**config.mk**
```make
export PLATFORM = ihp-sg13g2
export DESIGN_NAME = covid_spawn_scheduler
export DESIGN_NICKNAME = d
export VERILOG_FILES = /design/src/rtl/covid_spawn_scheduler.sv
export SDC_FILE = /design/constraint.sdc
export NUM_CORES = 1
export LEC_CHECK = 0
export ABC_AREA = 1
export BUFFER_PORTS_ARGS = -buffer_cell sg13g2_buf_2
export CORE_UTILIZATION = 40
export DETAILED_ROUTE_END_ITERATION = 8
export PLACE_DENSITY = 0.66
export RECOVER_POWER = 25
export REMOVE_ABC_BUFFERS = 1
export SLEW_MARGIN = 5
export SYNTH_ARGS = -nofsm -noshare
export SYNTH_HDL_FRONTEND = slang
export SYNTH_SLANG_ARGS = --single-unit
```
**constraint.sdc**
```tcl
create_clock -name clk -period 1.1 [get_ports clk]
set_input_delay 0.11 -clock clk [delete_from_list [all_inputs] [get_ports clk]]
set_output_delay 0.11 -clock clk [all_outputs]
set_load 0.005 [all_outputs]
```
**src/rtl/covid_spawn_scheduler.sv**
```systemverilog
// Spawn scheduler for a pool of covidLogic slots: paces spawn requests off the frame
// counter, grants them to the lowest free slot, and sequences each slot's launch/retire.
module covid_spawn_scheduler #(
    parameter int NUM_SLOTS      = 4,
    parameter int SPAWN_INTERVAL = 30,
    parameter int LAUNCH_TIMEOUT = 15
) (
    input  logic                 clk,
    input  logic                 reset,
    input  logic                 startOfFrame,
    input  logic                 gameEnable,
    input  logic [NUM_SLOTS-1:0] slotDripEnable,
    input  logic [NUM_SLOTS-1:0] slotHit,
    input  logic [NUM_SLOTS-1:0] slotOffScreen,
    output logic [NUM_SLOTS-1:0] slotClear,
    output logic [NUM_SLOTS-1:0] dripStart,
    output logic [NUM_SLOTS-1:0] covidDisapper,
    output logic [3:0]           activeCount,
    output logic                 spawnPending
);

    typedef enum logic [2:0] {
        S_IDLE   = 3'd0,
        S_CLEAR  = 3'd1,
        S_LAUNCH = 3'd2,
        S_ACTIVE = 3'd3,
        S_RETIRE = 3'd4
    } slot_state_t;

    localparam int            TW      = (LAUNCH_TIMEOUT < 2) ? 1 : $clog2(LAUNCH_TIMEOUT);
    localparam logic [TW-1:0] LT_LAST = TW'(LAUNCH_TIMEOUT - 1);
    localparam logic [7:0]    SI_LAST = 8'(SPAWN_INTERVAL - 1);

    slot_state_t          r_state [NUM_SLOTS];
    slot_state_t          w_next  [NUM_SLOTS];
    logic [TW-1:0]        r_lcnt  [NUM_SLOTS];
    logic [TW-1:0]        w_lcnt_next [NUM_SLOTS];
    logic [NUM_SLOTS-1:0] r_disappear;
    logic [NUM_SLOTS-1:0] w_disappear_next;
    logic [NUM_SLOTS-1:0] w_grant;
    logic                 w_grant_any;
    logic [7:0]           r_frame_cnt;
    logic                 r_pending;
    logic                 w_req;
    logic [3:0]           w_active_cnt;
    logic [3:0]           r_active_cnt;

    // Grant arbitration works only from registered state, so a slot freed this clock is granted next clock
    always_comb begin
        w_grant     = '0;
        w_grant_any = 1'b0;
        for (int i = 0; i < NUM_SLOTS; i++) begin
            if (!w_grant_any && r_pending && gameEnable && (r_state[i] == S_IDLE)) begin
                w_grant[i]  = 1'b1;
                w_grant_any = 1'b1;
            end else begin
                w_grant[i]  = 1'b0;
            end
        end
    end

    // Per-slot next-state logic
    always_comb begin
        for (int i = 0; i < NUM_SLOTS; i++) begin
            w_next[i]           = r_state[i];
            w_lcnt_next[i]      = r_lcnt[i];
            w_disappear_next[i] = 1'b0;
            case (r_state[i])
                S_IDLE: begin
                    if (w_grant[i]) begin
                        w_next[i] = S_CLEAR;
                    end else begin
                        w_next[i] = S_IDLE;
                    end
                end
                S_CLEAR: begin
                    w_next[i]      = S_LAUNCH;
                    w_lcnt_next[i] = '0;
                end
                S_LAUNCH: begin
                    if (slotDripEnable[i]) begin
                        w_next[i] = S_ACTIVE;
                    end else if (r_lcnt[i] == LT_LAST) begin
                        w_next[i] = S_IDLE;
                    end else begin
                        w_lcnt_next[i] = r_lcnt[i] + TW'(1);
                    end
                end
                S_ACTIVE: begin
                    if (slotHit[i] || slotOffScreen[i]) begin
                        w_next[i]           = S_RETIRE;
                        w_disappear_next[i] = 1'b1;
                    end else begin
                        w_next[i] = S_ACTIVE;
                    end
                end
                S_RETIRE: begin
                    if (!slotDripEnable[i]) begin
                        w_next[i] = S_IDLE;
                    end else begin
                        w_next[i] = S_RETIRE;
                    end
                end
                default: begin
                    w_next[i] = S_IDLE;
                end
            endcase
        end
    end

    // Occupancy count of the current registered slot states
    always_comb begin
        w_active_cnt = 4'd0;
        for (int i = 0; i < NUM_SLOTS; i++) begin
            if (r_state[i] != S_IDLE) begin
                w_active_cnt = w_active_cnt + 4'd1;
            end else begin
                w_active_cnt = w_active_cnt;
            end
        end
    end

    assign w_req = startOfFrame && gameEnable && (r_frame_cnt == SI_LAST);

    // Slot state registers
    always_ff @(posedge clk or posedge reset) begin
        if (reset) begin
            for (int i = 0; i < NUM_SLOTS; i++) begin
                r_state[i] <= S_IDLE;
                r_lcnt[i]  <= '0;
            end
            r_disappear <= '0;
        end else begin
            for (int i = 0; i < NUM_SLOTS; i++) begin
                r_state[i] <= w_next[i];
                r_lcnt[i]  <= w_lcnt_next[i];
            end
            r_disappear <= w_disappear_next;
        end
    end

    // Frame pacing, the single-entry pending flag and the registered occupancy count
    always_ff @(posedge clk or posedge reset) begin
        if (reset) begin
            r_frame_cnt  <= 8'd0;
            r_pending    <= 1'b0;
            r_active_cnt <= 4'd0;
        end else begin
            r_active_cnt <= w_active_cnt;
            if (startOfFrame && gameEnable) begin
                r_frame_cnt <= (r_frame_cnt == SI_LAST) ? 8'd0 : r_frame_cnt + 8'd1;
            end
            if (!gameEnable) begin
                r_pending <= 1'b0;
            end else if (r_pending) begin
                r_pending <= !w_grant_any;
            end else begin
                r_pending <= w_req;
            end
        end
    end

    // Moore outputs decoded straight from the slot state registers
    always_comb begin
        for (int i = 0; i < NUM_SLOTS; i++) begin
            slotClear[i] = (r_state[i] == S_CLEAR);
            dripStart[i] = (r_state[i] == S_LAUNCH) || (r_state[i] == S_ACTIVE);
        end
    end

    assign covidDisapper = r_disappear;
    assign activeCount   = r_active_cnt;
    assign spawnPending  = r_pending;

endmodule

```
# Word level (Yosys, flattened, before mapping)

Cells that the tools add are included.

Flip-flop bits (word level): 45
Input bits: 16
Output and inout port bits: 17
Logic and storage cells: 152

$add $sub $neg: 8
Equal/unequal tests: 33
Muxes and demuxes: 58
Reductions and logical operators: 41

Operators with widths:

| kind                | count |
|---|---|
| $pmux 3 s5          | 4 |
| $mux 3              | 16 |
| $mux 4              | 11 |
| $pmux 4 s2          | 4 |
| $add 4x1->4 const B | 7 |
| $eq 3x2->1 const B  | 8 |
| $mux 1              | 22 |
| $eq 4x4->1 const B  | 4 |
| $ne 2x2->1 const B  | 8 |
| $logic_and 1x1->1   | 13 |
| $eq 3x1->1 const B  | 4 |
| $eq 3x3->1 const B  | 4 |
| $logic_not 3->1     | 4 |
| $ne 3x3->1 const B  | 4 |
| $reduce_and 3->1    | 4 |
| $reduce_bool 3->1   | 4 |
| $add 8x1->8 const B | 1 |
| $eq 8x5->1 const B  | 1 |
| $logic_or 1x1->1    | 8 |
| $mux 8              | 1 |
| $reduce_bool 2->1   | 4 |
| $logic_not 1->1     | 4 |

# Depth between registers and ports, before layout

Gate-level depths: netlist of the first run.

Depth after elaboration: 21
Mapped depth: 8
Mapped depth without buffers: 8

# Worst setup path after synthesis of the first run

OpenSTA, ideal clock, no wires.

Path kind: flip-flop to flip-flop
Start point: reg r_frame_cnt[0]
End point: reg r_frame_cnt[7]
Setup time: 122 ps
Arrival time: 721 ps
Required time: 978 ps
Setup slack: 257 ps
Stages on the path, launching flop included: 7
Buffers on the path: 0
Period minus slack after synthesis: 843 ps
Path through: dfrbpq_1 -> inv_1 -> nor3_2 -> nand2_2 -> nor2b_2 -> nand3_1 -> xnor2_1

Longest elaborated chain between the ends: 2
Elaborated cells on any way between the ends: 3
Those cells by class: 1 x add/sub; 1 x eq/ne; 1 x mux

Ends and longest elaborated chain:

| what                                      | line | source |
|---|---|---|
| start, declared                           | 42   | `logic [7:0] r_frame_cnt;` |
| start signal, assigned                    | 151  | `r_frame_cnt <= (r_frame_cnt == SI_LAST) ? 8'd0 : r_frame_cnt + 8'd1;` |
| $add 8x1->8 or $eq 8x5->1 (tied branches) | 151  |  |
| $mux 8 *                                  | 151  |  |

Every way passes the cells marked *; elsewhere a longest branch is shown, timed or not.
A chain may end at the register's enable or synchronous reset.

# Worst setup path in the final report of the first run

Start point: reg r_state[6] (netlist name)
End point: reg r_active_cnt[1], in the netlist activeCount[1]

Longest elaborated chain between the ends: 6

Ends and longest elaborated chain:

| what                            | line | source |
|---|---|---|
| start, declared                 | 34   | `slot_state_t r_state [NUM_SLOTS];` |
| start signal, assigned by index | 135  | `r_state[i] <= w_next[i];` |
| $reduce_bool 3->1 *             | 115  | `if (r_state[i] != S_IDLE) begin` |
| $mux 4 *                        | 115  |  |
| $add 4x1->4                     | 116  | `w_active_cnt = w_active_cnt + 4'd1;` |
| $mux 4 *                        | 115  |  |
| $add 4x1->4                     | 116  |  |
| $mux 4 *                        | 115  |  |
| net w_active_cnt[1]             | 45   | `logic [3:0] w_active_cnt;` |
| end signal, assigned            | 149  | `r_active_cnt <= w_active_cnt;` |
| end, declared                   | 46   | `logic [3:0] r_active_cnt;` |

The timed path passes the listed nets; every way through them passes the cells marked *.

==> reports/summary.txt, run 1 <==
sequential share of the synthesized area -> 53.20%
proportion of layout cells with a drive suffix above 1 -> 17.07%
Die Y -> 135.6 µm
critical path, cell by cell -> nor3_1 -> nand2_1 -> nand2_1 -> nand2_1 -> nand2_1 -> nand3_1 -> nand2_1
Metal4 wire len -> 54 µm
Synth Instances -> 275
Req. time, crit path -> 1.21 ns
share of total power in the clock network -> 12.6%
antenna violations before repair -> 0
antenna cells -> 0
number of max-cap violations -> 0
CTS clk-pin slew, worst paths -> 0.04 ns
CTS root buf -> buf_4
Seq. cell area -> 2156 µm²
outcome -> finished, final reports clean
vias per cell -> 5.436
Area after DPL -> 4400 µm²
WHS -> 0.06828 ns
maximum clock path buffer count -> 2
cts repair resizes -> 0
Leak -> 346.2 nW
floorplan row count -> 26
die area -> 18,400 µm²
vias in the first global route -> 1,881
multi-input logic area -> 1611 µm²
setup bufs post-CTS -> 0
CP peak stage delay -> 0.22 ns
Hold Path Class -> primary input to flop
dpl hpwl -> 4885 µm
worst-path maximum fanout -> 5
Mapped Area -> 4052 µm²
CTS sink count -> 44
Setup violations, final -> 0
Top Metal Used -> Metal4
Comb pwr share -> 26.6%
CP Capture Type -> flop
VDD IR max -> 13.81 mV
Worst Tran Pin Value -> 0.2248 ns
RSZ-0062 raised after global routing -> no
Placed Cells -> 315
WS Path Type -> flop to flop
max-slew violations -> 0
hold bufs inserted after CTS -> 0
minimum clock period -> 0.9782 ns
most common cell after layout, fill and taps aside -> inv_1
TritonCTS clock tree -> done
Routed WL -> 6199 µm
Most common cell on crit path -> nand2_1
Synthesis Warnings -> 1
clk_skew -> 0.004262 ns
first-pass GRT wire length -> 10,550 µm
relative slew slack -> 91.03%
switch share -> 27.48%
Design Power -> 0.005213 W
P&R area growth vs syn -> 12.32%
antenna viol nets, final -> 0
WP data arrival -> 1.09 ns
finished layout cell area -> 4551 µm²
Die W -> 135.6 µm
WL Metal2 -> 3400 µm
htree depth -> 3
net switching power -> 0.001432 W
cell internal pwr -> 0.003780 W
number of synthesized register bits -> 44
max-fanout violation count -> 0
post-DR wirelength/cell -> 18.90 µm
DRC -> 0
Max Clk Rate -> 1.022 GHz
tapcells inserted -> 0
most frequent cells in the layout -> 51 x inv_1, 47 x nand2_1, 44 x dfrbpq_1
I/O pin count -> 33
router iterations before antenna repair -> 4
Mapped Avg Cell Area -> 14.73 µm²
Metal3 WL -> 2744 µm
largest net degree at the start of global routing -> 9
NumNets Final -> 342
Starting Density -> 41.09%
Finished Layout Cells -> 328
Fill cells -> 620
total global routing track utilization -> 5.112%
setup TNS -> 0 ns
Final Hold Fails -> 0
Final Wtd Congestion -> 0.4738
Critical-path top delay cell -> dfrbpq_1
DRT iter0 DRCs -> 89
Seq pwr share -> 60.8%
Tcrit/Tclk final -> 88.93%
placeable core area -> 9859 µm²
Main synth FF type -> dfrbpq_1
Clk Latency, worst-skew pair -> 0.23 ns
post-synth cell types -> 22
Num CTS Buffers -> 9
DR vias -> 1,783
PwrDens -> 1145 nW/µm²
gr ovfl total -> 0
I/O Buffers -> 31
startpoint types -> flop
## worst max-delay path, delay by kind of cell, from the launching register on
family / cells / cell delay (ns)
DFF: 1 / 0.22
and+or+nand+nor: 7 / 0.63
## layer usage
metal / global-route usage (%) / up-vias
Metal5: 0 / -
Metal1: - / 1021
Metal3: 7.791 / 13
Metal4: 0 / 0
Metal2: 13.30 / 749
## per-stage QoR
stage / worst slack, ns / utilization, %
after detailed placement: 0.1281 / 44.63
after global placement: 0.1733 / 44.55
final: 0.1218 / 46.15
after floorplan: 0.01442 / -
after CTS: 0.1195 / 46.17
after global routing: 0.005192 / 46.15
## kinds of logic after synthesis
family	synth area share, %
simple gates	28.93
flops	53.20
other cells	0.1791
compound gates	9.400
xor+xnor	1.433
buf+inv	6.852
## area by class of cell
type / count / share of cell area, %
multi-input combinational: 180 / 35.41
inverter: 49 / 5.941
tie: 1 / 0.1595
clock buffer: 9 / 2.871
clock inverter: 4 / 0.4785
sequential: 44 / 47.37
timing repair buffer: 41 / 7.775
## path summary, 6_finish.rpt
kind / startpoint / end / slack [ns] / cells past startpoint
min in group asynchronous: reset / r_state[1]$_DFFE_PP0P_ / 0.29 / 3
hold reg to reg: r_frame_cnt[1]$_DFFE_PP0P_ / r_frame_cnt[1]$_DFFE_PP0P_ / 0.30 / 2
setup reg to reg: r_state[6]$_DFFE_PP0P_ / activeCount[1]$_DFF_PP0_ / 0.12 / 7
setup / recovery: r_state[6]$_DFFE_PP0P_ / activeCount[1]$_DFF_PP0_ / 0.12 / 7
hold / removal: slotDripEnable[2] / r_state[5]$_DFFE_PP0P_ / 0.07 / 3
max in group asynchronous: reset / r_lcnt[5]$_DFFE_PP0P_ / 0.46 / 4
## cells in the mapped netlist, types with 5 or more instances
| cell | count | area [µm²] |
|---|---|---|
| nor3_1 | 11 | 99.79 |
| inv_1 | 47 | 255.8 |
| a22oi_1 | 5 | 54.24 |
| nand3_1 | 21 | 190.5 |
| dfrbpq_1 | 44 | 2156 |
| nand2_2 | 6 | 65.32 |
| nand2_1 | 47 | 341.1 |
| a21oi_1 | 17 | 154.2 |
| nor2_1 | 27 | 196.0 |
| o21ai_1 | 19 | 172.4 |
| nor2b_1 | 5 | 45.36 |
| nor3_2 | 6 | 97.98 |
## registers in the layout, summed over array words and instances (netlist names)
signal and count:
spawnPending 1, covidDisapper 4, r_lcnt 16, activeCount 3, r_state 12, r_frame_cnt 8
## power by group through the flow
stage               combinational [W]  clock (W)  sequential [W]
floorplan                     0.00102          0         0.00314
global route                  0.00163   0.000748         0.00322
finish                        0.00139   0.000657         0.00317
detailed placement            0.00139          0         0.00320
global placement              0.00136          0         0.00318
CTS                           0.00141   0.000690         0.00317
Power figures use the tool's default switching activity.
==> inputs of run 2 (changes only) <==
ABC_AREA = default   (was 1)
==> reports/summary.txt, run 2 <==
clk_skew -> 0.005733 ns
gr ovfl total -> 0
most common cell after layout, fill and taps aside -> dfrbpq_1
Max Clk Rate -> 0.9804 GHz
Main synth FF type -> dfrbpq_1
startpoint types -> flop
switch share -> 27.77%
Tcrit/Tclk final -> 92.73%
placeable core area -> 9954 µm²
largest net degree at the start of global routing -> 9
worst reg2reg path depth -> 4
critical path, cell by cell -> inv_1 -> nor3_2 -> buf_2
reg-to-reg slack, setup -> 0.09 ns
WHS -> 0.08682 ns
max-slew violations -> 0
setup TNS -> 0 ns
max reg flops -> 16
DRC -> 0
Setup violations, final -> 0
first-pass GRT wire length -> 10,980 µm
HP Start -> startOfFrame
Mapped Area -> 4155 µm²
tapcells inserted -> 0
most frequent cells in the layout -> 44 x dfrbpq_1, 31 x o21ai_1, 31 x buf_2
Hold Path Depth -> 3
Routed WL -> 6586 µm
vias in the first global route -> 1,904
Critical-path top delay cell -> dfrbpq_1
post-synth cell types -> 30
dpl hpwl -> 4943 µm
TritonCTS clock tree -> done
Worst Tran Pin Value -> 0.3117 ns
vias per cell -> 6.192
antenna violations before repair -> 0
CTS clk-pin slew, worst paths -> 0.05 ns
I/O Buffers -> 31
top-count cell post-synth -> dfrbpq_1
post-DR wirelength/cell -> 21.38 µm
CP peak stage delay -> 0.26 ns
Comb pwr share -> 27.7%
Hold Path Class -> primary input to flop
maximum clock path buffer count -> 2
Leak -> 351.4 nW
DRT iter0 DRCs -> 140
antenna viol nets, final -> 0
RSZ-0062 raised after global routing -> no
Worst Hold End -> r_frame_cnt[0]$_DFFE_PP0P_
Synthesis Warnings -> 1
worst-path maximum fanout -> 6
Crit Reg-Reg Startpoint -> r_state[1]$_DFFE_PP0P_
Mapped Avg Cell Area -> 16.29 µm²
PwrDens -> 1194 nW/µm²
floorplan row count -> 26
top cells by count, synth -> 44 x dfrbpq_1, 31 x o21ai_1, 24 x inv_1, 23 x nor2_1, 14 x nand3_1
antenna cells -> 0
CTS root buf -> buf_4
share of total power in the clock network -> 12.0%
router iterations before antenna repair -> 4
proportion of layout cells with a drive suffix above 1 -> 15.26%
net switching power -> 0.001542 W
Synth Instances -> 255
WP data arrival -> 0.91 ns
NumNets Final -> 322
Layout Utilization -> 46.72%
die area -> 18,750 µm²
I/O pin count -> 33
Starting Density -> 41.74%
Seq pwr share -> 60.3%
Req. time, crit path -> 0.99 ns
Num CTS Buffers -> 9
largest registers -> r_lcnt (16), r_state (12), r_frame_cnt (8)
cell internal pwr -> 0.004009 W
Largest Register -> r_lcnt
CTS sink count -> 44
relative slew slack -> 87.57%
P&R area growth vs syn -> 11.92%
max-fanout violation count -> 0
Final Hold Fails -> 0
CP Capture Type -> output port
DR vias -> 1,907
RR Endpoint -> r_lcnt[3]$_DFFE_PP0P_
Die Y -> 136.9 µm
Clk Latency, worst-skew pair -> 0.23 ns
Synth area leader -> dfrbpq_1
number of synthesized register bits -> 44
total global routing track utilization -> 5.012%
minimum clock period -> 1.020 ns
Die W -> 136.9 µm
htree depth -> 3
sequential share of the synthesized area -> 51.88%
WS Path Type -> flop to output port
Design Power -> 0.005552 W
Synth area leaders -> dfrbpq_1 52%, o21ai_1 6.8%, nor2_1 4.0%, inv_1 3.1%, nand3_1 3.1%
outcome -> finished, final reports clean
hold bufs inserted after CTS -> 0
Synth top area share -> 51.88%
Final Wtd Congestion -> 0.4580
number of max-cap violations -> 0
VDD IR max -> 8.447 mV
## run 2: changes by cell type after synthesis, sizes merged, moves of 5 or more
cell / change
o21ai: +12
a21oi: -7
nand3: -7
xor2: +5
nand2: -42
buf: +6
and2: +6
nand4: +7
inv: -25
nand3b: +6
nor4: +5
## run 2: per-layer routing
| layer | global-route usage [%] | up-vias | wire [µm] |
|---|---|---|---|
| Metal5 | 0 | - | 0 |
| Metal4 | 0 | 0 | 84 |
| Metal3 | 8.164 | 27 | 3006 |
| Metal2 | 12.39 | 858 | 3496 |
| Metal1 | - | 1022 | - |
## run 2: logic make-up after synthesis
| group | count (synthesis) | share of synthesized area, % |
|---|---|---|
| AND/OR/NAND/NOR | 115 | 26.20 |
| AO/OA/AOI/OAI | 51 | 11.92 |
| flip-flops | 44 | 51.88 |
| buffers and inverters | 31 | 5.022 |
| XOR/XNOR | 10 | 3.494 |
| multiplexers | 3 | 1.310 |
| other | 1 | 0.1747 |
## run 2: worst max-delay path by stage
stage | from | endpoint | depth (start not counted)
finish | r_state[0]$_DFFE_PP0P_ | slotClear[3] | 3
detailed placement | r_state[10]$_DFFE_PP0P_ | r_lcnt[15]$_DFFE_PP0P_ | 4
CTS | r_state[0]$_DFFE_PP0P_ | slotClear[3] | 3
global route | r_state[0]$_DFFE_PP0P_ | slotClear[3] | 3
floorplan | reset | activeCount[0]$_DFF_PP0_ | 1
global placement | r_state[10]$_DFFE_PP0P_ | r_lcnt[15]$_DFFE_PP0P_ | 4
## run 2: power by group through the flow
stage	Clock (W)	Sequential (W)	Combinational, W
final	0.000666	0.00335	0.00154
after global routing	0.000757	0.00340	0.00174
after CTS	0.000694	0.00334	0.00154
after detailed placement	0	0.00337	0.00153
after global placement	0	0.00336	0.00152
after floorplan	0	0.00332	0.00104
## run 2: metrics by stage
step	worst slack (ns)	cells	instance area (µm²)
6_report	0.07996	308	4650
5_1_grt	0.0009199	308	4650
4_1_cts	0.06707	305	4665
3_5_place_dp	0.1340	292	4505
3_3_place_gp	0.1542	292	4505
2_1_floorplan	0.01442	248	4077
## run 2: what timing repair did
action,CTS,global route
endpoints found under the setup margin,1,1
pin swaps,0,1
setup buffers,0,3
resized for setup,1,0
gates cloned,0,0
## run 2: critical path, delay by kind of cell, from the launching register on
family | cells | cell delay, ns
AND/OR/NAND/NOR | 1 | 0.17
buffers and inverters | 2 | 0.26
flip-flops | 1 | 0.26
## run 2: layout make-up
cell class,instances,area (µm²)
tie cells,1,7.258
clock inverters,4,21.77
inverters,24,130.6
repair buffers,47,413.7
multi-input cells,179,1791
clock buffers,9,130.6
flip-flops and latches,44,2156
fillers,597,5303
==> inputs of run 3 (changes only) <==
clock period = 0.9 ns   (was 1.1 ns; I/O delays follow)
==> reports/summary.txt, run 3 (synthesis gave the netlist of run 2 again) <==
Hold Path Class -> primary input to flop
Setup violations, final -> 1
gr ovfl total -> 0
largest registers -> r_lcnt (16), r_state (12), r_frame_cnt (8)
worst-path maximum fanout -> 2
RSZ-0062 raised after global routing -> yes
Top delay family on crit path -> simple AND/OR/NAND/NOR gates
outcome -> finished with violations
I/O pin count -> 33
most frequent cells in the layout -> 44 x buf_1, 36 x buf_2, 33 x dfrbpq_1
total global routing track utilization -> 5.382%
I/O Buffers -> 31
floorplan row count -> 26
RR Endpoint -> spawnPending$_DFF_PP0_
antenna violations before repair -> 0
most common cell after layout, fill and taps aside -> buf_1
Critical-path top delay cell -> or4_1
failing checks -> setup timing
Crit Reg-Reg Startpoint -> r_frame_cnt[3]$_DFFE_PP0P_
htree depth -> 3
TritonCTS clock tree -> done
Max Clk Rate -> 1.109 GHz
die area -> 18,750 µm²
worst path bufs/invs -> 0
minimum clock period -> 0.9015 ns
WP data arrival -> 1.01 ns
first-pass GRT wire length -> 11,620 µm
maximum clock path buffer count -> 2
P&R area growth vs syn -> 23.71%
DRT iter0 DRCs -> 90
Tcrit/Tclk final -> 100.2%
Clk Latency, worst-skew pair -> 0.23 ns
relative slew slack -> 90.84%
Leak -> 328.0 nW
dpl hpwl -> 5329 µm
CTS clk-pin slew, worst paths -> 0.05 ns
largest net degree at the start of global routing -> 9
CP peak stage delay -> 0.23 ns
Fill cells -> 575
Die W -> 136.9 µm
finished layout cell area -> 5140 µm²
WHS -> 0.06016 ns
Final Wtd Congestion -> 0.4623
worst reg2reg path depth -> 4
tapcells inserted -> 0
DRC -> 0
router iterations before antenna repair -> 4
number of max-cap violations -> 0
crit path from -> r_frame_cnt[3]$_DFFE_PP0P_
placeable core area -> 9954 µm²
max reg flops -> 16
CTS sink count -> 44
NumNets Final -> 363
reg-to-reg slack, setup -> -0.002 ns
Largest Register -> r_lcnt
WS Path Type -> flop to flop
Area after DPL -> 4694 µm²
Num CTS Buffers -> 9
vias in the first global route -> 2,025
PwrDens -> 1444 nW/µm²
Die Y -> 136.9 µm
CP Capture Type -> flop
hold bufs inserted after CTS -> 0
VDD IR max -> 30.72 mV
CTS root buf -> buf_4
critical path, cell by cell -> nand3_1 -> or4_1 -> or4_1 -> o21ai_1
antenna cells -> 0
clk_skew -> 0.005995 ns
fin worst setup slack -> -0.001526 ns
Final Hold Fails -> 0
proportion of layout cells with a drive suffix above 1 -> 23.50%
antenna viol nets, final -> 0
Starting Density -> 41.74%
Worst Tran Pin Value -> 0.2296 ns
setup TNS -> -0.001526 ns
vias per cell -> 5.794
max-slew violations -> 0
Req. time, crit path -> 1.01 ns
Routed WL -> 7164 µm
Most common cell on crit path -> or4_1
startpoint types -> flop
crit path to -> spawnPending$_DFF_PP0_
post-DR wirelength/cell -> 20.53 µm
max-fanout violation count -> 0
DR vias -> 2,022
WP depth -> 4
[run 3: worst min-delay path, stage by stage]
cell	delay, ns
buf_2	0.08
nand3_1	0.05
nand2b_1	0.05
[run 3: power by group]
group | switching [W] | internal (W)
clock | 0.000432 | 0.000380
sequential | 0.000398 | 0.00366
combinational | 0.00121 | 0.00134
total | 0.00204 | 0.00538
[run 3: worst min-delay path by stage]
stage	to	slack (ns)	startpoint	cells past startpoint
after global routing	r_state[8]$_DFFE_PP0P_	0.05	slotDripEnable[1]	3
after floorplan	r_state[8]$_DFFE_PP0P_	0.20	slotDripEnable[1]	2
final	r_state[8]$_DFFE_PP0P_	0.06	slotDripEnable[1]	3
after detailed placement	r_state[3]$_DFFE_PP0P_	0.28	r_state[5]$_DFFE_PP0P_	1
after global placement	r_frame_cnt[7]$_DFFE_PP0P_	0.27	r_frame_cnt[7]$_DFFE_PP0P_	1
after CTS	r_state[8]$_DFFE_PP0P_	0.05	slotDripEnable[1]	3
[run 3: per-layer routing]
layer | up-vias | track usage [%] | routed length [µm]
Metal5 | - | 0 | 0
Metal4 | 2 | 0 | 62
Metal1 | 1111 | - | -
Metal3 | 21 | 8.238 | 3119
Metal2 | 888 | 14.01 | 3981
[run 3: what timing repair did]
action                                  CTS  global route
endpoints found under the setup margin    7            31
endpoints found under the hold margin     0             0
cloned                                    0             0
gates resized for setup                  14            28
pin swaps                                 4            10
setup buffers                             5            12
[run 3: layout make-up]
| cell class | instances | area (µm²) | share of cell area (%) |
|---|---|---|---|
| clock buffer | 9 | 130.6 | 2.541 |
| sequential | 44 | 2175 | 42.32 |
| clock inverter | 4 | 21.77 | 0.4236 |
| tie | 1 | 7.258 | 0.1412 |
| timing repair buffer | 88 | 834.6 | 16.24 |
| multi-input combinational | 179 | 1838 | 35.76 |
| inverter | 24 | 132.5 | 2.577 |
[run 3: through the flow]
stage	setup WS [ns]	power [W]	instances	util (%)
2_1_floorplan	-0.1656	0.005334	248	-
3_3_place_gp	0.04069	0.006152	322	47.16
3_5_place_dp	-0.04043	0.006192	322	47.16
4_1_cts	-0.007466	0.007114	337	49.38
5_1_grt	-0.05437	0.007883	349	51.64
6_report	-0.001526	0.007422	349	51.64
